[src/rtl/ntsc_pkg.sv]
// Default 240p NTSC raster constants and counter widths shared by the ntsc_timing block.
// The ntsc_timing top adds a composite-sync output when NTSC_CSYNC_EN is defined.
package ntsc_pkg;

    localparam int CLK_DIV  = 5;

    localparam int H_ACTIVE = 512;
    localparam int H_FRONT  = 15;
    localparam int H_SYNC   = 47;
    localparam int H_BACK   = 61;

    localparam int V_ACTIVE = 240;
    localparam int V_FRONT  = 3;
    localparam int V_SYNC   = 3;
    localparam int V_BACK   = 16;

    localparam int H_TOTAL  = H_ACTIVE + H_FRONT + H_SYNC + H_BACK;
    localparam int V_TOTAL  = V_ACTIVE + V_FRONT + V_SYNC + V_BACK;

    // Sync windows are half-open: [START, END)
    localparam int HS_START = H_ACTIVE + H_FRONT;
    localparam int HS_END   = HS_START + H_SYNC;
    localparam int VS_START = V_ACTIVE + V_FRONT;
    localparam int VS_END   = VS_START + V_SYNC;

    localparam int X_W      = 10;
    localparam int Y_W      = 9;

endpackage

[src/rtl/ntsc_tick_div.sv]
// Clock-enable divider: tick is high for one clock out of every CLK_DIV clocks.
module ntsc_tick_div #(
    parameter int CLK_DIV = ntsc_pkg::CLK_DIV
) (
    input  logic clk,
    input  logic rst,
    output logic tick
);

    localparam int            CW   = $clog2(CLK_DIV);
    localparam logic [CW-1:0] LAST = CW'(CLK_DIV - 1);

    logic [CW-1:0] cnt_q;
    logic [CW-1:0] cnt_d;

    assign tick = (cnt_q == LAST);

    always_comb begin
        cnt_d = cnt_q + CW'(1);
        if (tick) begin
            cnt_d = '0;
        end
    end

    always_ff @(posedge clk or negedge rst) begin
        if (!rst) begin
            cnt_q <= '0;
        end else begin
            cnt_q <= cnt_d;
        end
    end

endmodule

[src/rtl/ntsc_timing.sv]
// Free-running 240p raster generator: pixel/line counters plus video_on, hsync, vsync decode.
// Defining NTSC_CSYNC_EN adds the active-low composite sync output csync.
module ntsc_timing
    import ntsc_pkg::*;
#(
    parameter int CLK_DIV  = ntsc_pkg::CLK_DIV,
    parameter int H_ACTIVE = ntsc_pkg::H_ACTIVE,
    parameter int H_FRONT  = ntsc_pkg::H_FRONT,
    parameter int H_SYNC   = ntsc_pkg::H_SYNC,
    parameter int H_BACK   = ntsc_pkg::H_BACK,
    parameter int V_ACTIVE = ntsc_pkg::V_ACTIVE,
    parameter int V_FRONT  = ntsc_pkg::V_FRONT,
    parameter int V_SYNC   = ntsc_pkg::V_SYNC,
    parameter int V_BACK   = ntsc_pkg::V_BACK
) (
    input  logic           clk,
    input  logic           rst,
    output logic [X_W-1:0] x,
    output logic [Y_W-1:0] y,
    output logic           video_on,
    output logic           hsync,
    output logic           vsync,
    output logic           pixel_tick
`ifdef NTSC_CSYNC_EN
    ,
    output logic           csync
`endif
);

    // Totals must fit the counters: at most 1024 pixels and 512 lines
    localparam logic [X_W-1:0] X_LAST = X_W'(H_ACTIVE + H_FRONT + H_SYNC + H_BACK - 1);
    localparam logic [Y_W-1:0] Y_LAST = Y_W'(V_ACTIVE + V_FRONT + V_SYNC + V_BACK - 1);
    localparam logic [X_W-1:0] X_ACT  = X_W'(H_ACTIVE);
    localparam logic [Y_W-1:0] Y_ACT  = Y_W'(V_ACTIVE);
    localparam logic [X_W-1:0] HS_LO  = X_W'(H_ACTIVE + H_FRONT);
    localparam logic [X_W-1:0] HS_HI  = X_W'(H_ACTIVE + H_FRONT + H_SYNC);
    localparam logic [Y_W-1:0] VS_LO  = Y_W'(V_ACTIVE + V_FRONT);
    localparam logic [Y_W-1:0] VS_HI  = Y_W'(V_ACTIVE + V_FRONT + V_SYNC);

    logic           tick;
    logic [X_W-1:0] x_q, x_d;
    logic [Y_W-1:0] y_q, y_d;

    ntsc_tick_div #(
        .CLK_DIV(CLK_DIV)
    ) u_tick_div (
        .clk (clk),
        .rst (rst),
        .tick(tick)
    );

    always_comb begin
        x_d = x_q;
        y_d = y_q;
        if (tick) begin
            if (x_q == X_LAST) begin
                x_d = '0;
                y_d = (y_q == Y_LAST) ? '0 : y_q + Y_W'(1);
            end else begin
                x_d = x_q + X_W'(1);
            end
        end
    end

    always_ff @(posedge clk or negedge rst) begin
        if (!rst) begin
            x_q <= '0;
            y_q <= '0;
        end else begin
            x_q <= x_d;
            y_q <= y_d;
        end
    end

    // Decodes come straight from registers, so they are glitch-free with no added latency
    assign x          = x_q;
    assign y          = y_q;
    assign pixel_tick = tick;
    assign video_on   = (x_q < X_ACT) && (y_q < Y_ACT);
    assign hsync      = !((x_q >= HS_LO) && (x_q < HS_HI));
    assign vsync      = !((y_q >= VS_LO) && (y_q < VS_HI));

`ifdef NTSC_CSYNC_EN
    assign csync      = ~(hsync ^ vsync);
`endif

endmodule

[config.mk]
export PLATFORM = asap7
export DESIGN_NAME = ntsc_timing
export DESIGN_NICKNAME = d
export VERILOG_FILES = /design/src/rtl/ntsc_pkg.sv /design/src/rtl/ntsc_tick_div.sv /design/src/rtl/ntsc_timing.sv
export SDC_FILE = /design/constraint.sdc
export NUM_CORES = 1
export LEC_CHECK = 0
export ABC_AREA = 0
export BUFFER_PORTS_ARGS = -buffer_cell BUFx4_ASAP7_75t_R
export CORE_UTILIZATION = 60
export CORNER = BC
export CTS_CLUSTER_SIZE = 24
export DETAILED_ROUTE_END_ITERATION = 12
export PLACE_DENSITY = 0.86
export SYNTH_ARGS = -nofsm -noshare
export SYNTH_HDL_FRONTEND = slang
export SYNTH_HIERARCHICAL = 1
export SYNTH_MINIMUM_KEEP_SIZE = 0
export SYNTH_SLANG_ARGS = --single-unit
[constraint.sdc]
# times in ps, capacitances in fF
create_clock -name clk -period 400 [get_ports clk]
set_input_delay 40 -clock clk [delete_from_list [all_inputs] [get_ports clk]]
set_output_delay 40 -clock clk [all_outputs]
set_load 2 [all_outputs]
[asap7_excerpts/config.mk]
# Some lines of asap7/config.mk
# A value set with ?= is a default, which the design's own settings replace.
export DONT_USE_CELLS          = *x1p*_ASAP7* *xp*_ASAP7*
export DONT_USE_CELLS          += SDF* ICG*
export PLACE_DENSITY ?= 0.60
export MIN_ROUTING_LAYER       ?= M2
export MIN_CLK_ROUTING_LAYER   ?= M4
export MAX_ROUTING_LAYER       ?= M7
[asap7_excerpts/tech.lef]
# Some lines of asap7/lef/asap7_tech_1x_201209.lef
LAYER M2
  TYPE ROUTING ;
  DIRECTION HORIZONTAL ;
  WIDTH 0.018 ;
  PITCH 0.045 0.036 ;
END M2
LAYER M3
  TYPE ROUTING ;
  DIRECTION VERTICAL ;
  PITCH 0.036 ;
  WIDTH 0.018 ;
END M3
LAYER M4
  TYPE ROUTING ;
  DIRECTION HORIZONTAL ;
  PITCH 0.048 ;
  WIDTH 0.024 ;
END M4
LAYER M5
  TYPE ROUTING ;
  DIRECTION VERTICAL ;
  PITCH 0.048 ;
  WIDTH 0.024 ;
END M5
LAYER M6
  TYPE ROUTING ;
  DIRECTION HORIZONTAL ;
  PITCH 0.064 ;
  WIDTH 0.032 ;
END M6
LAYER M7
  TYPE ROUTING ;
  DIRECTION VERTICAL ;
  PITCH 0.064 ;
  WIDTH 0.032 ;
  TYPE ROUTING ;
  DIRECTION VERTICAL ;
END M7
# Some lines of asap7/lef/asap7sc7p5t_28_R_1x_220121a.lef
SITE asap7sc7p5t
  CLASS CORE ;
  SIZE 0.054 BY 0.270 ;
END asap7sc7p5t
[asap7_excerpts/setRC.tcl]
# Some lines of asap7/setRC.tcl
# Resistance in kohm and capacitance in fF, per um of wire. Final timing uses extracted values instead.
set_layer_rc -layer M2 -resistance 4.62311E-02 -capacitance 1.84542E-01
set_layer_rc -layer M3 -resistance 3.63251E-02 -capacitance 1.53955E-01
set_layer_rc -layer M4 -resistance 2.03083E-02 -capacitance 1.89434E-01
set_layer_rc -layer M5 -resistance 1.93005E-02 -capacitance 1.71593E-01
set_layer_rc -layer M6 -resistance 1.18619E-02 -capacitance 1.76146E-01
set_layer_rc -layer M7 -resistance 1.25311E-02 -capacitance 1.47030E-01
set_wire_rc -signal -resistance 3.23151E-02 -capacitance 1.73323E-01
set_wire_rc -clock -resistance 5.13971E-02 -capacitance 1.44549E-01
[asap7_excerpts/cells.lib]
/* An excerpt, not the whole library; the values are those that the flow read. It holds, for a
   selection of cell families, the type with the most instances after synthesis (run 1). Some cells
   of the worst setup path after synthesis (run 1) are included. Some of that path's arcs have their
   delay table, with only the index points near the path's slews and loads. The other tables are
   samples, cut to their first index points. All files have the units and conditions of the first.
   Everything else is left out. */
/* asap7/lib/NLDM/asap7sc7p5t_INVBUF_RVT_FF_nldm_220122.lib.gz */
library (asap7sc7p5t_INVBUF_RVT_FF_nldm_211120) {
  delay_model : table_lookup;
  capacitive_load_unit (1,ff);
  leakage_power_unit : "1pW";
  time_unit : "1ps";
  voltage_unit : "1V";
  nom_temperature : 0;
  nom_voltage : 0.77;
  operating_conditions (PVT_0P77V_0C) {
    process : 1;
    temperature : 0;
    voltage : 0.77;
  }
  lu_table_template (delay_template_7x7_x1) {
    variable_1 : input_net_transition;
    variable_2 : total_output_net_capacitance;
  }
  power_lut_template (power_template_7x7_x1) {
    variable_1 : input_transition_time;
    variable_2 : total_output_net_capacitance;
  }
  cell (BUFx3_ASAP7_75t_R) {
    area : 0.08748;
    pin (Y) {
      direction : output;
      function : "A";
      timing () {
        related_pin : "A";
        timing_sense : positive_unate;
        timing_type : combinational;
        cell_fall (delay_template_7x7_x1) {
          index_1 ("5, 10, 20");
          index_2 ("5.76, 11.52");
          values ( \
            "16.5021, 21.2998", \
            "18.1104, 22.91", \
            "21.196, 26.0084" \
          );
        }
      }
    }
    pin (A) {
      direction : input;
      capacitance : 0.693513;
    }
  }
  cell (INVx1_ASAP7_75t_R) {
    area : 0.04374;
    leakage_power () {
      value : 32.6162;
    }
    pin (Y) {
      direction : output;
      function : "!A";
      timing () {
        related_pin : "A";
        timing_sense : negative_unate;
        timing_type : combinational;
        cell_rise (delay_template_7x7_x1) {
          index_1 ("20, 40");
          index_2 ("0.72, 1.44");
          values ( \
            "8.68634, 11.5546", \
            "11.5826, 15.3862" \
          );
        }
        cell_fall (delay_template_7x7_x1) {
          index_1 ("20, 40, 80");
          index_2 ("1.44, 2.88, 5.76, 11.52");
          values ( \
            "10.1602, 14.3589, 21.2492, 34.4354", \
            "13.0167, 18.6943, 27.2499, 40.9069", \
            "16.525, 24.021, 35.6269, 53.035" \
          );
        }
      }
      internal_power () {
        related_pin : "A";
        rise_power (power_template_7x7_x1) {
          index_1 ("5, 10");
          index_2 ("0.72, 1.44");
          values ( \
            "0.156114, 0.160783", \
            "0.150311, 0.153121" \
          );
        }
      }
    }
    pin (A) {
      direction : input;
      capacitance : 0.683716;
    }
  }
}
/* asap7/lib/NLDM/asap7sc7p5t_OA_RVT_FF_nldm_211120.lib.gz */
library (asap7sc7p5t_OA_RVT_FF_nldm_211120) {
  cell (OA21x2_ASAP7_75t_R) {
    area : 0.10206;
    leakage_power () {
      value : 118.393;
    }
    pin (Y) {
      direction : output;
      function : "(A1 * B) + (A2 * B)";
    }
    pin (A1) {
      direction : input;
      capacitance : 0.618357;
    }
    pin (A2) {
      direction : input;
      capacitance : 0.64849;
    }
    pin (B) {
      direction : input;
      capacitance : 0.636321;
    }
  }
}
/* asap7/lib/NLDM/asap7sc7p5t_SIMPLE_RVT_FF_nldm_211120.lib.gz */
library (asap7sc7p5t_SIMPLE_RVT_FF_nldm_250407) {
  lu_table_template (delay_template_7x7) {
    variable_1 : input_net_transition;
    variable_2 : total_output_net_capacitance;
  }
  cell (AND3x1_ASAP7_75t_R) {
    area : 0.08748;
    pin (Y) {
      direction : output;
      function : "(A * B * C)";
      timing () {
        related_pin : "A";
        timing_sense : positive_unate;
        timing_type : combinational;
        cell_rise (delay_template_7x7) {
          index_1 ("10, 20");
          index_2 ("2.88, 5.76");
          values ( \
            "24.3472, 32.3537", \
            "26.9087, 34.9106" \
          );
        }
      }
    }
    pin (A) {
      direction : input;
      capacitance : 0.653322;
    }
    pin (B) {
      direction : input;
      capacitance : 0.612447;
    }
    pin (C) {
      direction : input;
      capacitance : 0.645417;
    }
  }
  cell (OR3x1_ASAP7_75t_R) {
    area : 0.08748;
    cell_leakage_power : 72.8067;
    leakage_power () {
      value : 72.8067;
    }
    pin (Y) {
      direction : output;
      function : "(A) + (B) + (C)";
    }
    pin (A) {
      direction : input;
      capacitance : 0.653695;
    }
    pin (B) {
      direction : input;
      capacitance : 0.613187;
    }
    pin (C) {
      direction : input;
      capacitance : 0.646268;
    }
  }
  cell (OR5x1_ASAP7_75t_R) {
    area : 0.11664;
    pin (Y) {
      direction : output;
      function : "(A) + (B) + (C) + (D) + (E)";
      timing () {
        related_pin : "D";
        timing_sense : positive_unate;
        timing_type : combinational;
        cell_fall (delay_template_7x7) {
          index_1 ("5, 10, 20, 40");
          index_2 ("0.72, 1.44, 2.88");
          values ( \
            "31.0154, 34.1902, 39.3472", \
            "31.9488, 35.1254, 40.2692", \
            "33.6021, 36.7786, 41.9195", \
            "36.3921, 39.5975, 44.7668" \
          );
        }
      }
    }
    pin (A) {
      direction : input;
      capacitance : 0.56734;
    }
    pin (B) {
      direction : input;
      capacitance : 0.522478;
    }
    pin (C) {
      direction : input;
      capacitance : 0.520474;
    }
    pin (D) {
      direction : input;
      capacitance : 0.52088;
    }
    pin (E) {
      direction : input;
      capacitance : 0.561649;
    }
  }
  cell (XNOR2x1_ASAP7_75t_R) {
    area : 0.17496;
    pin (Y) {
      direction : output;
      function : "(A * B) + (!A * !B)";
      timing () {
        related_pin : "B";
        timing_sense : non_unate;
        timing_type : combinational;
        cell_rise (delay_template_7x7) {
          index_1 ("5, 10, 20");
          index_2 ("0.72, 1.44");
          values ( \
            "7.48955, 9.42992", \
            "8.69749, 10.626", \
            "10.4827, 12.7339" \
          );
        }
      }
    }
    pin (A) {
      direction : input;
      capacitance : 1.68122;
    }
    pin (B) {
      direction : input;
      capacitance : 1.69924;
    }
  }
}
/* asap7/lib/NLDM/asap7sc7p5t_SEQ_RVT_FF_nldm_220123.lib */
library (asap7sc7p5t_SEQ_RVT_FF_nldm_220123) {
  lu_table_template (delay_template_7x7) {
    variable_1 : input_net_transition;
    variable_2 : total_output_net_capacitance;
  }
  power_lut_template (passive_power_template_7x1) {
    variable_1 : input_transition_time;
  }
  cell (DFFASRHQNx1_ASAP7_75t_R) {
    area : 0.37908;
    leakage_power () {
      value : 190.671;
    }
    pin (QN) {
      direction : output;
      function : "IQN";
      timing () {
        related_pin : "CLK";
        timing_sense : non_unate;
        timing_type : rising_edge;
        cell_fall (delay_template_7x7) {
          index_1 ("5, 10, 20");
          index_2 ("1.44, 2.88, 5.76, 11.52");
          values ( \
            "40.4407, 46.7566, 56.3899, 71.9257", \
            "41.9779, 48.2945, 57.9249, 73.4601", \
            "44.7739, 51.0991, 60.73, 76.2625" \
          );
        }
      }
    }
    pin (CLK) {
      direction : input;
      capacitance : 0.503152;
      internal_power () {
        when : "(!D * !RESETN * !SETN * !QN)";
        rise_power (passive_power_template_7x1) {
          index_1 ("5, 10");
          values ( \
            "0.3345, 0.32966" \
          );
        }
      }
    }
    pin (D) {
      direction : input;
      capacitance : 0.623429;
    }
    pin (RESETN) {
      direction : input;
      capacitance : 0.802909;
    }
    pin (SETN) {
      direction : input;
      capacitance : 1.16446;
    }
    ff (IQN,IQNN) {
      clear : "!SETN";
      clocked_on : "CLK";
      next_state : "!D";
      preset : "!RESETN";
    }
  }
}
[Yosys cells after proc, flatten, opt, wreduce, memory -nomap -nowiden]
Cells that the tools add are included.
Storage, ports and cells
  register bits after elaboration: 22
  bits of input ports: 2
Operators by class
  add/subtract/negate cells: 3
  order comparisons: 6
  equality and inequality tests: 3
  muxes and demuxes: 3
  reductions and logical operators: 6
Operator list (count)
  10-bit less-than comparator (second input constant): 2
  9-bit by 8-bit less-than comparator with 1-bit output (second input constant): 2
  10-bit by 1-bit adder with 10-bit output (second input constant): 1
  10-bit == test (second input constant): 1
  10-bit greater-or-equal comparator (second input constant): 1
  10-bit two-way mux: 1
  9-bit by 1-bit adder with 9-bit output (second input constant): 1
  9-bit == test (second input constant): 1
  9-bit by 8-bit greater-or-equal comparator with 1-bit output (second input constant): 1
  9-bit two-way mux: 1
  3-bit by 1-bit adder with 3-bit output (second input constant): 1
  3-bit == test (second input constant): 1
  1-bit logical AND: 3
  3-bit two-way mux: 1
  1-bit logical NOT: 2
  2-bit AND reduction: 1

[Longest topological paths before layout]
Gate-level depths: netlist (run 1).
  depth in word-level cells: 3
  depth in mapped cells: 7
  mapped depth without buffers: 6

[Cells and area by module]
The synthesis (run 1) kept the hierarchy.
By module, submodules not included
  ntsc_timing: times used 1, cells each 120, area an instance 16.884 um2, sequential area each 7.203 um2
  ntsc_tick_div: times used 1, cells each 11, area an instance 1.837 um2, sequential area each 1.137 um2

[Worst setup path before layout (run 1)]
Ideal clock, no wire load.
  kind: register to register
  start: register u_tick_div.cnt_q[2]
  end: register y_q[3], in the netlist y[3]
  setup time: 15.4 ps
  data arrival time: 207.7 ps
  path slack: 176.8 ps
  stages on the path, launching flop included: 8
  buffers on the path: 1
  period minus slack after synthesis: 223.2 ps
  cells stage by stage: DFFASRHQNx1 INVx1 AND3x1 INVx1 OR5x1 BUFx3 OR5x1 XNOR2x1
Between the ends
  word-level cells in the longest chain between the ends: 2
Ends and longest elaborated chain
  start: declaration: line ntsc_tick_div.sv:13  | logic [CW-1:0] cnt_q;
  start signal: assignment: line ntsc_tick_div.sv:29  | cnt_q <= cnt_d;
  3-bit == test: line ntsc_tick_div.sv:16  | assign tick = (cnt_q == LAST);
  net pixel_tick: line ntsc_timing.sv:23  | output logic pixel_tick
  2-bit AND reduction (no line)
  end signal: assignment: line ntsc_timing.sv:71  | y_q <= y_d;
  end: declaration: line ntsc_timing.sv:42  | logic [Y_W-1:0] y_q, y_d;
The timed path passes the listed nets, and every way through them passes these cells.
A chain may end at the register's enable or synchronous reset.

[Worst setup path after layout (run 1)]
  start: register u_tick_div.cnt_q[2]
  end: register y_q[0], in the netlist y[0]
Between the ends
  word-level cells in the longest chain between the ends: 2
Ends and longest elaborated chain (line)
  3-bit == test: ntsc_tick_div.sv:16
  2-bit AND reduction (no line)
No other way between the ends.

[Cells and area after synthesis (run 1), for the excerpt's cell types]
Instances and area
  DFFASRHQNx1: count 22, total area 8.340 um2
  INVx1: count 22, total area 0.962 um2
  OA21x2: count 9, total area 0.919 um2
  OR3x1: count 9, total area 0.787 um2
  AND3x1: count 8, total area 0.700 um2
  OR5x1: count 7, total area 0.816 um2
  XNOR2x1: count 4, total area 0.700 um2
  BUFx3: count 1, total area 0.087 um2
  types not in the excerpt (17): count 49, total area 5.409 um2
  total: count 131, total area 18.721 um2

[Slew, load and delay along the worst setup path after synthesis (run 1)]
Ideal clock, no wire load.
Launch
  kind: register to register
  clock arrival at the launching flip-flop: 0.0 ps
Arcs
  DFFASRHQNx1: timing arc CLK -> QN, transitions rise -> fall, slew at the input 0.0 ps, fanout 4, load 3.30 fF, arc delay 46.6 ps
  INVx1: timing arc A -> Y, transitions fall -> rise, slew at the input 28.8 ps, fanout 1, load 0.65 fF, arc delay 9.7 ps
  AND3x1: timing arc A -> Y, transitions rise -> rise, slew at the input 11.4 ps, fanout 5, load 5.03 fF, arc delay 30.7 ps
  INVx1: timing arc A -> Y, transitions rise -> fall, slew at the input 33.9 ps, fanout 6, load 3.94 fF, arc delay 20.3 ps
  OR5x1: timing arc E -> Y, transitions fall -> fall, slew at the input 26.2 ps, fanout 1, load 0.69 fF, arc delay 34.4 ps
  BUFx3: timing arc A -> Y, transitions fall -> fall, slew at the input 11.5 ps, fanout 10, load 6.95 fF, arc delay 19.6 ps
  OR5x1: timing arc D -> Y, transitions fall -> fall, slew at the input 14.7 ps, fanout 1, load 1.70 fF, arc delay 36.8 ps
  XNOR2x1: timing arc B -> Y, transitions fall -> rise, slew at the input 16.9 ps, fanout 1, load 0.62 fF, arc delay 9.6 ps
At the end point
  data arrival time: 207.7 ps
  required time: 384.6 ps
  path slack: 176.8 ps

==> flow_metrics.py, run 1 <==
metrics = {
    "yosys": {
        "synth_area_sq_um": 18.72,
        "netlist_instances": 131,
        "yosysTopAreaCell": "DFFASRHQNx1",
        "synthArstFlopShare_pct": 100.0,
        "seq_area_frac_synth_pct": 44.55,
        "synth_top_area_share_pct": 44.55,
        "synth-seq-cells": 22,
        "synth_area_leaders": "DFFASRHQNx1 (45%), INVx1 (5.1%), XNOR2x2 (5.1%)",
        "avgSynthCellArea_sq_um": 0.1429,
        "yosysUniqueCellTypes": 25,
        "synth_warnings": 33,
        "synthFlopType": "DFFASRHQNx1",
    },
    "route": {
        "wire_per_inst_um": 1.603,
        "wl_um": 343,
        "drtIter0Drc": 19,
        "vias": 1381,
        "drtAntennaViolNets": 0,
        "drtPass1Iterations": 2,
        "vias_per_cell": 6.453,
        "drc": 0,
    },
    "die": {
        "die_w_um": 7.585,
        "start_util_pct": 62.94,
        "die_area_sq_um": 57.53,
        "rows": 20,
        "die_y_um": 7.585,
        "core_region_area_sq_um": 29.74,
        "io_pins": 25,
    },
    "setup_path": {
        "endpoint_kind": "flip-flop",
        "critical_path_depth": 6,
        "critPathBufInv": 2,
        "path_cells": "INVx1, AND3x1, INVx1, OR5x1, OR2x2, XNOR2x2",
        "cp_slowest_cell": "OR5x1",
        "max_stage_delay_ps": 57,
        "crit_path_start_kind": "flip-flop",
        "cp_common_cell": "INVx1",
        "cp_max_fo": 10,
        "ff2ff_path_depth": 6,
        "worst_ep_arrival_time_ps": 264,
        "critPathTopFamily": "simple AND/OR/NAND/NOR gates",
        "required_ps": 423,
        "path_class": "flip-flop to flip-flop",
    },
    "place": {
        "place.gp.congestion": 0.5061,
        "portBuffers": 24,
        "dp.final_hpwl_um": 263.9,
    },
    "power": {
        "internal_power_mw": 0.07014,
        "power_per_cell_area_nw_per_um2": 4283,
        "swShare_pct": 28.81,
        "ir_drop_mv": 2.754,
        "clockPowerShare_pct": 46.9,
        "seqPwrFrac_pct": 49.1,
        "combPwrFrac_pct": 4.0,
        "p_sw_mw": 0.02839,
        "power_leakage_nw": 12.76,
    },
    "timing": {
        "finalCriticalPeriod_ps": 240.8,
        "slew_headroom_pct": 80.23,
        "finalSetupViolCount": 0,
        "fin_skew_ps": 2.979,
        "whs_ps": 6.915,
        "report.final.hold_viol_count": 0,
        "drv_slew": 0,
        "rsz0062_at_grt": "no",
        "fmax_mhz": 4152,
        "fin_setup_tns_ps": 0,
        "min_period_over_period_pct": 60.21,
        "tightest_slew_ps": 63.26,
    },
    "cts": {
        "ctsResizeCount": 0,
        "root_buffer": "BUFx2",
        "clkTransAtPathRegs_ps": 27,
        "insertion_delay_ps": 35,
        "cts-buffers-inserted": 3,
        "postCtsHoldBufs": 0,
        "cts_buffer_depth": 2,
        "cts_tree": "done",
        "clock_sinks": 22,
        "cts_setup_buffers": 0,
        "h-tree-depth": 1,
    },
    "worst_hold_path": {
        "hp-class": "primary input to async pin",
    },
    "cells_and_area": {
        "layout_commonest_cell": "BUFx4",
        "num_antenna_cells": 0,
        "final_layout_size_suffix_gt1_share_pct": 28.16,
        "final_cell_mix": "BUFx4 (24), INVx1 (22), DFFASRHQNx1 (22), TIEHIx1 (22)",
        "fillerInstances": 144,
        "areaGrowthSynthToFinish_pct": 22.90,
        "num-nets-final": 177,
    },
    "global_route": {
        "grt_pass1_wl_um": 560,
        "grt_max_degree": 23,
        "grt_overflow": 0,
        "grt_use_total_pct": 7.425,
        "grt_pass1_vias": 1283,
    },
    "status": {
        "status": "complete, no violations",
    },
    "run": {
        "maxCapViolCount": 0,
    },
}
[synthesized netlist by cell type, types with 2 or more instances]
| cell type | number |
|---|---|
| AND3x1 | 8 |
| OAI21x1 | 4 |
| NAND2x1 | 6 |
| DFFASRHQNx1 | 22 |
| OA21x2 | 9 |
| NOR2x1 | 4 |
| AO21x1 | 2 |
| XNOR2x1 | 4 |
| OR2x2 | 2 |
| INVx1 | 22 |
| TIEHIx1 | 2 |
| OR5x1 | 7 |
| OR3x1 | 9 |
| AND5x1 | 4 |
| AND4x1 | 2 |
| OR4x1 | 8 |
| XNOR2x2 | 6 |
| BUFx6f | 3 |
[flip-flops by register name, summed over array words and instances (netlist names)]
register and flops:
x 10, u_tick_div/cnt_q 3, y 9
[path summary, 6_finish.rpt]
path	to	start	slack, ps
max	y[0]	u_tick_div/cnt_q[2]	159
min	u_tick_div/cnt_q[2]	rst	7
max reg2reg	y[0]	u_tick_div/cnt_q[2]	159
min reg2reg	x[9]	x[9]	44
max in group asynchronous	x[0]	rst	380
min in group clk	x[9]	x[9]	44
[per-layer routing]
metal | routed length [um] | track usage, %
M2 | 120 | 16.03
M3 | 183 | 15.53
M7 | 0 | 0
M6 | 0 | 0
M5 | 13 | 2.838
M4 | 26 | 1.996
[metrics by stage]
| stage | power, mW | std cells | utilization, % | setup slack, ps | cell area, sq um |
|---|---|---|---|---|---|
| floorplan | 0.05189 | 151 | - | 176.9 | 19.60 |
| finish | 0.09855 | 214 | 77.35 | 159.2 | 23.01 |
| global route | 0.1016 | 214 | 77.35 | 151.1 | 23.01 |
| detailed placement | 0.05378 | 210 | 76.03 | 164.6 | 22.61 |
| CTS | 0.09867 | 214 | 77.35 | 159.9 | 23.01 |
| global placement | 0.05376 | 210 | 76.03 | 170.0 | 22.61 |
[area by class of cell]
cell class | count | area, sq um | area share (%)
multi-input cells | 79 | 8.675 | 37.71
clock buffers | 4 | 0.3937 | 1.711
tie cells | 22 | 0.9623 | 4.183
flip-flops and latches | 22 | 8.340 | 36.25
inverters | 23 | 1.021 | 4.436
well taps | 40 | 1.166 | 5.070
repair buffers | 24 | 2.449 | 10.65
[power groups by stage]
stage          clock network (mW)  logic [mW]  registers, mW
3_5_place_dp                    0     0.00381         0.0500
3_3_place_gp                    0     0.00378         0.0500
6_report                   0.0463     0.00393         0.0484
4_1_cts                    0.0465     0.00381         0.0484
5_1_grt                    0.0489     0.00426         0.0484
2_1_floorplan                   0     0.00191         0.0500
[logic make-up after synthesis]
family | share of synthesized area [%]
XOR/XNOR | 9.735
other | 0.4673
AO/OA/AOI/OAI | 10.28
buffers and inverters | 8.645
AND/OR/NAND/NOR | 26.32
flip-flops | 44.55
(Power assumes the default switching activity.)
==> run 2, diff against run 1 <==
--- a/config.mk
+++ b/config.mk
@@ -5,13 +5,14 @@
 export SDC_FILE = /design/constraint.sdc
 export NUM_CORES = 1
 export LEC_CHECK = 0
-export ABC_AREA = 0
+export ABC_AREA = 1
 export BUFFER_PORTS_ARGS = -buffer_cell BUFx4_ASAP7_75t_R
-export CORE_UTILIZATION = 60
+export CORE_ASPECT_RATIO = 2
+export CORE_UTILIZATION = 52
 export CORNER = BC
 export CTS_CLUSTER_SIZE = 24
 export DETAILED_ROUTE_END_ITERATION = 12
-export PLACE_DENSITY = 0.86
+export PLACE_DENSITY = 0.79
 export SYNTH_ARGS = -nofsm -noshare
 export SYNTH_HDL_FRONTEND = slang
 export SYNTH_HIERARCHICAL = 1
==> constraint.sdc (replaced) <==
# times in ps, capacitances in fF
create_clock -name clk -period 200 [get_ports clk]
set_input_delay 20 -clock clk [delete_from_list [all_inputs] [get_ports clk]]
set_output_delay 20 -clock clk [all_outputs]
set_load 2 [all_outputs]
==> run 2 against run 1 <==
Global-route usage up 0.25 points. Largest cell class unchanged. Flip-flop and latch count did not move. Critical endpoint is now hsync. Utilization decreased by 5.7 points. Routed wire length rose by 36%. Area after synthesis grew 21%. Final cell count grew 44%. Synthesized cell count up 28%.
==> flow_metrics.py, run 2 <==
metrics = {
    "timing": {
        "drv_slew": 0,
        "finalSetupViolCount": 0,
        "min_period_over_period_pct": 99.21,
        "fin_skew_ps": 4.534,
        "rsz0062_at_grt": "yes",
        "report.final.hold_viol_count": 0,
        "fin_ws_ps": 1.572,
        "finalCriticalPeriod_ps": 198.4,
        "fmax_mhz": 5040,
        "slew_headroom_pct": 76.26,
        "tightest_slew_ps": 75.97,
    },
    "run": {
        "maxCapViolCount": 0,
    },
    "yosys": {
        "netlist_instances": 168,
        "seq_area_frac_synth_pct": 36.67,
        "yosysTopAreaCell": "DFFASRHQNx1",
        "yosysUniqueCellTypes": 29,
        "synthArstFlopShare_pct": 100.0,
        "synth-seq-cells": 22,
        "yosys-top-cells-count": "INVx1 (24), DFFASRHQNx1 (22), NOR2x1 (19)",
        "synth_warnings": 33,
        "yosysMostFrequentCell": "INVx1",
        "synth_top_area_share_pct": 36.67,
        "synth_area_leaders": "DFFASRHQNx1 (37%), OAI21x1 (7.7%), NOR2x1 (7.3%)",
        "synthFlopType": "DFFASRHQNx1",
        "synth_area_sq_um": 22.75,
        "avgSynthCellArea_sq_um": 0.1354,
    },
    "cts": {
        "cts-buffers-inserted": 3,
        "root_buffer": "BUFx2",
        "clock_sinks": 22,
        "h-tree-depth": 1,
        "clkTransAtPathRegs_ps": 31,
        "cts_tree": "done",
        "cts_buffer_depth": 2,
        "insertion_delay_ps": 38,
    },
    "place": {
        "place.gp.congestion": 0.5256,
        "dp.final_hpwl_um": 367.7,
        "portBuffers": 24,
        "place_ws_ps": 17.09,
        "place_inst": 285,
        "postPlaceCellArea_sq_um": 28.31,
    },
    "die": {
        "io_pins": 25,
        "core_region_area_sq_um": 42.63,
        "die_area_sq_um": 75.79,
        "die_y_um": 11.35,
        "start_util_pct": 53.35,
        "die_w_um": 6.676,
        "rows": 34,
    },
    "setup_path": {
        "reg2reg_from": "x[1]",
        "cp_slowest_cell": "DFFASRHQNx1",
        "endpoint_kind": "output port",
        "worst_ep_arrival_time_ps": 178,
        "cp_max_fo": 2,
        "path_class": "flip-flop to output port",
        "ff2ff_path_depth": 9,
        "r2r_slack_ps": 8,
        "required_ps": 180,
        "crit_path_start_kind": "flip-flop",
        "path_cells": "NOR2x1, BUFx6f, NAND2x2, AND3x1, OR4x1, BUFx4f",
        "r2r_end": "y[3]",
        "max_stage_delay_ps": 49,
    },
    "power": {
        "finalPower_mw": 0.1842,
        "power_per_cell_area_nw_per_um2": 6030,
        "clockPowerShare_pct": 42.8,
        "swShare_pct": 34.05,
        "internal_power_mw": 0.1215,
        "ir_drop_mv": 3.053,
        "p_sw_mw": 0.06271,
        "seqPwrFrac_pct": 52.5,
        "power_leakage_nw": 19.30,
        "combPwrFrac_pct": 4.7,
    },
    "cells_and_area": {
        "areaGrowthSynthToFinish_pct": 34.29,
        "fin_cells": 308,
        "final_cell_area_sq_um": 30.55,
        "layout_commonest_cell": "BUFx3",
        "largest_reg_flops": 10,
        "num_antenna_cells": 0,
        "fillerInstances": 236,
        "final_layout_size_suffix_gt1_share_pct": 38.75,
        "num-nets-final": 243,
        "post-route-util_pct": 71.65,
        "final_cell_mix": "BUFx3 (25), INVx1 (24), BUFx4 (23), DFFASRHQNx1 (22), TIEHIx1 (22)",
    },
    "route": {
        "drtIter0Drc": 12,
        "wl_um": 468,
        "drc": 0,
        "vias": 1577,
        "drtAntennaViolNets": 0,
        "drtPass1Iterations": 4,
        "vias_per_cell": 5.120,
        "wire_per_inst_um": 1.519,
    },
    "worst_hold_path": {
        "hp-class": "primary input to async pin",
    },
    "status": {
        "status": "complete, no violations",
    },
    "global_route": {
        "grt_pass1_wl_um": 717,
        "grt_max_degree": 23,
        "grt_overflow": 0,
        "grt_use_total_pct": 7.679,
        "grt_pass1_vias": 1628,
    },
}
[run 2: critical path, delay by kind of cell (launching register included)]
family,cells,cell delay [ps]
simple gates,4,61
flops,1,49
buf+inv,2,30
[run 2: final cells by class]
type	count	area (sq um)	share of cell area [%]
tap	68	1.983	6.492
clock inverter	1	0.07290	0.2387
timing repair buffer	53	5.088	16.66
sequential	22	8.340	27.30
inverter	30	1.531	5.012
clock buffer	3	0.2187	0.7160
tie	22	0.9623	3.150
multi-input combinational	109	12.35	40.43
[run 2: per-layer routing]
metal / up-vias / share of wire, % / track usage, % / wire (um)
M2: 864 / 25 / 10.81 / 118
M4: 15 / 6.8 / 2.001 / 32
M3: 58 / 65 / 21.06 / 304
M5: 0 / 2.4 / 2.105 / 11
M6: 0 / 0 / 0 / 0
M1: 640 / - / - / -
M7: - / 0 / 0 / 0
[run 2: through the flow]
| stage | hold slack, ps | setup TNS [ps] |
|---|---|---|
| 6_report | 13.50 | 0 |
| 5_1_grt | 12.16 | -5.074 |
| 4_1_cts | 15.70 | -1.913 |
| 3_5_place_dp | 28.81 | 0 |
| 3_3_place_gp | 29.03 | 0 |
| 2_1_floorplan | 3.097 | 0 |
[run 2: cell families after synthesis]
family	after synthesis	share of synthesized area (%)
compound gates	25	12.63
simple gates	75	34.49
xor+xnor	9	6.410
other cells	2	0.3846
buf+inv	35	9.423
flops	22	36.67
[run 2: what timing repair did]
| action | 4_1_cts | 5_1_grt |
|---|---|---|
| gates resized for setup | 2 | 2 |
| setup buffers | 9 | 8 |
| pin swaps | 2 | 3 |
| endpoints found under the hold margin | 22 | 0 |
| endpoints found under the setup margin | 2 | 3 |
| hold buffers | 2 | 0 |
[run 2: power groups by stage]
stage / clock network [mW] / logic (mW) / registers (mW)
finish: 0.0787 / 0.00870 / 0.0967
floorplan: 0 / 0.00381 / 0.100
global placement: 0 / 0.00761 / 0.0999
CTS: 0.0796 / 0.00851 / 0.0967
global route: 0.0845 / 0.00928 / 0.0968
detailed placement: 0 / 0.00771 / 0.0999
[run 2: worst max path at each step]
stage,from,end,slack (ps),cells past startpoint
after global routing,x[2],hsync,-5,6
final,x[2],hsync,2,6
after floorplan,u_tick_div/cnt_q[0],y[5],10,7
after CTS,x[5],hsync,-2,5
after detailed placement,u_tick_div/cnt_q[2],y[5],17,8
after global placement,x[5],hsync,21,5
==> run 3, diff against run 2 <==
--- a/config.mk
+++ b/config.mk
@@ -8,11 +8,12 @@
 export ABC_AREA = 1
 export BUFFER_PORTS_ARGS = -buffer_cell BUFx4_ASAP7_75t_R
 export CORE_ASPECT_RATIO = 2
-export CORE_UTILIZATION = 52
+export CORE_MARGIN = 3
+export CORE_UTILIZATION = 62
 export CORNER = BC
 export CTS_CLUSTER_SIZE = 24
 export DETAILED_ROUTE_END_ITERATION = 12
-export PLACE_DENSITY = 0.79
+export PLACE_DENSITY = 0.88
 export SYNTH_ARGS = -nofsm -noshare
 export SYNTH_HDL_FRONTEND = slang
 export SYNTH_HIERARCHICAL = 1
==> constraint.sdc (replaced) <==
# times in ps, capacitances in fF
create_clock -name clk -period 240 [get_ports clk]
set_input_delay 24 -clock clk [delete_from_list [all_inputs] [get_ports clk]]
set_output_delay 24 -clock clk [all_outputs]
set_load 2 [all_outputs]
==> run 3 against run 2 <==
Sequential share of layout area rose by 2.8 points. Global-route usage down 3.8 points. Power down 17%. Clock power shrank 18%. Register-to-register slack improved by 30 ps. Routed wire length increased by 2.1%. Largest cell class unchanged.
==> flow_metrics.py, run 3 (synthesis gave the netlist of run 2 again) <==
metrics = {
    "status": {
        "status": "complete, no violations",
    },
    "cells_and_area": {
        "num-nets-final": 217,
        "fin_cells": 274,
        "num_antenna_cells": 0,
        "final_layout_size_suffix_gt1_share_pct": 29.91,
        "areaGrowthSynthToFinish_pct": 21.99,
        "final_cell_area_sq_um": 27.75,
        "final_cell_mix": "INVx1 (24), BUFx4 (24), DFFASRHQNx1 (22), TIEHIx1 (22), NOR2x1 (19)",
        "largest_reg_flops": 10,
    },
    "timing": {
        "tightest_slew_ps": 57.24,
        "rsz0062_at_grt": "no",
        "fin_setup_tns_ps": 0,
        "finalSetupViolCount": 0,
        "slew_headroom_pct": 82.11,
        "fmax_mhz": 4345,
        "drv_slew": 0,
        "report.final.hold_viol_count": 0,
        "finalCriticalPeriod_ps": 230.2,
        "whs_ps": 0.7315,
        "fin_skew_ps": 4.291,
        "min_period_over_period_pct": 95.90,
    },
    "worst_hold_path": {
        "hp-class": "primary input to async pin",
    },
    "route": {
        "drc": 0,
        "drtPass1Iterations": 2,
        "drtIter0Drc": 56,
        "vias_per_cell": 5.485,
        "vias": 1503,
        "drtAntennaViolNets": 0,
        "wire_per_inst_um": 1.745,
        "wl_um": 478,
    },
    "global_route": {
        "grt_max_degree": 23,
        "grt_overflow": 0,
        "grt_pass1_vias": 1572,
        "grt_pass1_wl_um": 760,
        "grt_use_total_pct": 3.928,
    },
    "place": {
        "dp.final_hpwl_um": 408.2,
        "place_inst": 268,
        "portBuffers": 24,
        "postPlaceCellArea_sq_um": 27.29,
        "place.gp.congestion": 0.5278,
    },
    "cts": {
        "cts-buffers-inserted": 3,
        "h-tree-depth": 1,
        "root_buffer": "BUFx2",
        "cts_tree": "done",
        "cts_buffer_depth": 2,
        "insertion_delay_ps": 37,
        "clock_sinks": 22,
        "clkTransAtPathRegs_ps": 30,
    },
    "setup_path": {
        "cp-startpoint": "x[3]",
        "ff2ff_path_depth": 8,
        "r2r_slack_ps": 38,
        "endpoint_kind": "output port",
        "reg2reg_from": "u_tick_div/cnt_q[2]",
        "cp-endpoint": "hsync",
        "required_ps": 216,
        "crit_path_start_kind": "flip-flop",
        "worst_ep_arrival_time_ps": 206,
        "path_class": "flip-flop to output port",
        "r2r_end": "y[5]",
        "cp_max_fo": 4,
    },
    "power": {
        "power_per_cell_area_nw_per_um2": 5486,
        "power_leakage_nw": 15.42,
        "ir_drop_mv": 2.382,
    },
    "die": {
        "die_y_um": 14.56,
        "rows": 30,
        "start_util_pct": 66.67,
        "core_region_area_sq_um": 34.12,
        "die_w_um": 10.28,
        "die_area_sq_um": 149.7,
        "io_pins": 25,
    },
    "run": {
        "maxCapViolCount": 0,
    },
}
## run 3: worst min-delay path by stage
stage          start                   to  slack, ps
6_report         rst  u_tick_div/cnt_q[1]        0.7
5_1_grt          rst  u_tick_div/cnt_q[1]        0.1
4_1_cts          rst                 y[8]          1
3_5_place_dp     rst  u_tick_div/cnt_q[0]         33
3_3_place_gp     rst  u_tick_div/cnt_q[2]         33
2_1_floorplan    rst  u_tick_div/cnt_q[0]          7
## run 3: per-stage QoR
step	setup WS [ps]	total power, mW	util (%)
after global routing	4.141	0.1564	81.32
after detailed placement	45.28	0.08966	80.00
after CTS	4.247	0.1523	81.07
after floorplan	49.77	0.08648	-
after global placement	49.62	0.08959	80.00
final	9.835	0.1522	81.32
## run 3: per-layer routing
| metal | up-vias | global-route usage (%) | wire [um] |
|---|---|---|---|
| M5 | 0 | 1.115 | 11 |
| M6 | 0 | 0 | 0 |
| M2 | 842 | 5.269 | 121 |
| M4 | 16 | 2.255 | 49 |
| M7 | - | 0 | 0 |
| M1 | 587 | - | - |
| M3 | 58 | 10.13 | 296 |
## run 3: area by class of cell
type	instances	area [sq um]
Tie cell	22	0.9623
Multi-Input combinational cell	109	12.17
Fill cell	170	6.371
Timing Repair Buffer	27	2.697
Clock buffer	3	0.2187
Sequential cell	22	8.340
Clock inverter	1	0.07290
Tap cell	60	1.750
Inverter	30	1.531
## run 3: repair_timing
action,CTS,global route
setup endpoints to repair,0,1
setup buffers,0,1
gates resized for setup,0,0
hold buffers,1,0
endpoints found under the hold margin,22,0
## run 3: worst max-delay path, stage by stage, from the launching register on
cell         delay [ps]
DFFASRHQNx1          57
NOR2x1               29
INVx1                15
NOR2x1               18
OR4x1                28
BUFx4                20
## run 3: power breakdown
group	switching, mW	internal [mW]	leakage, nW
Clock	0.0452	0.0195	0.179
Sequential	0	0.0806	2.30
Combinational	0.00609	0.000808	12.9
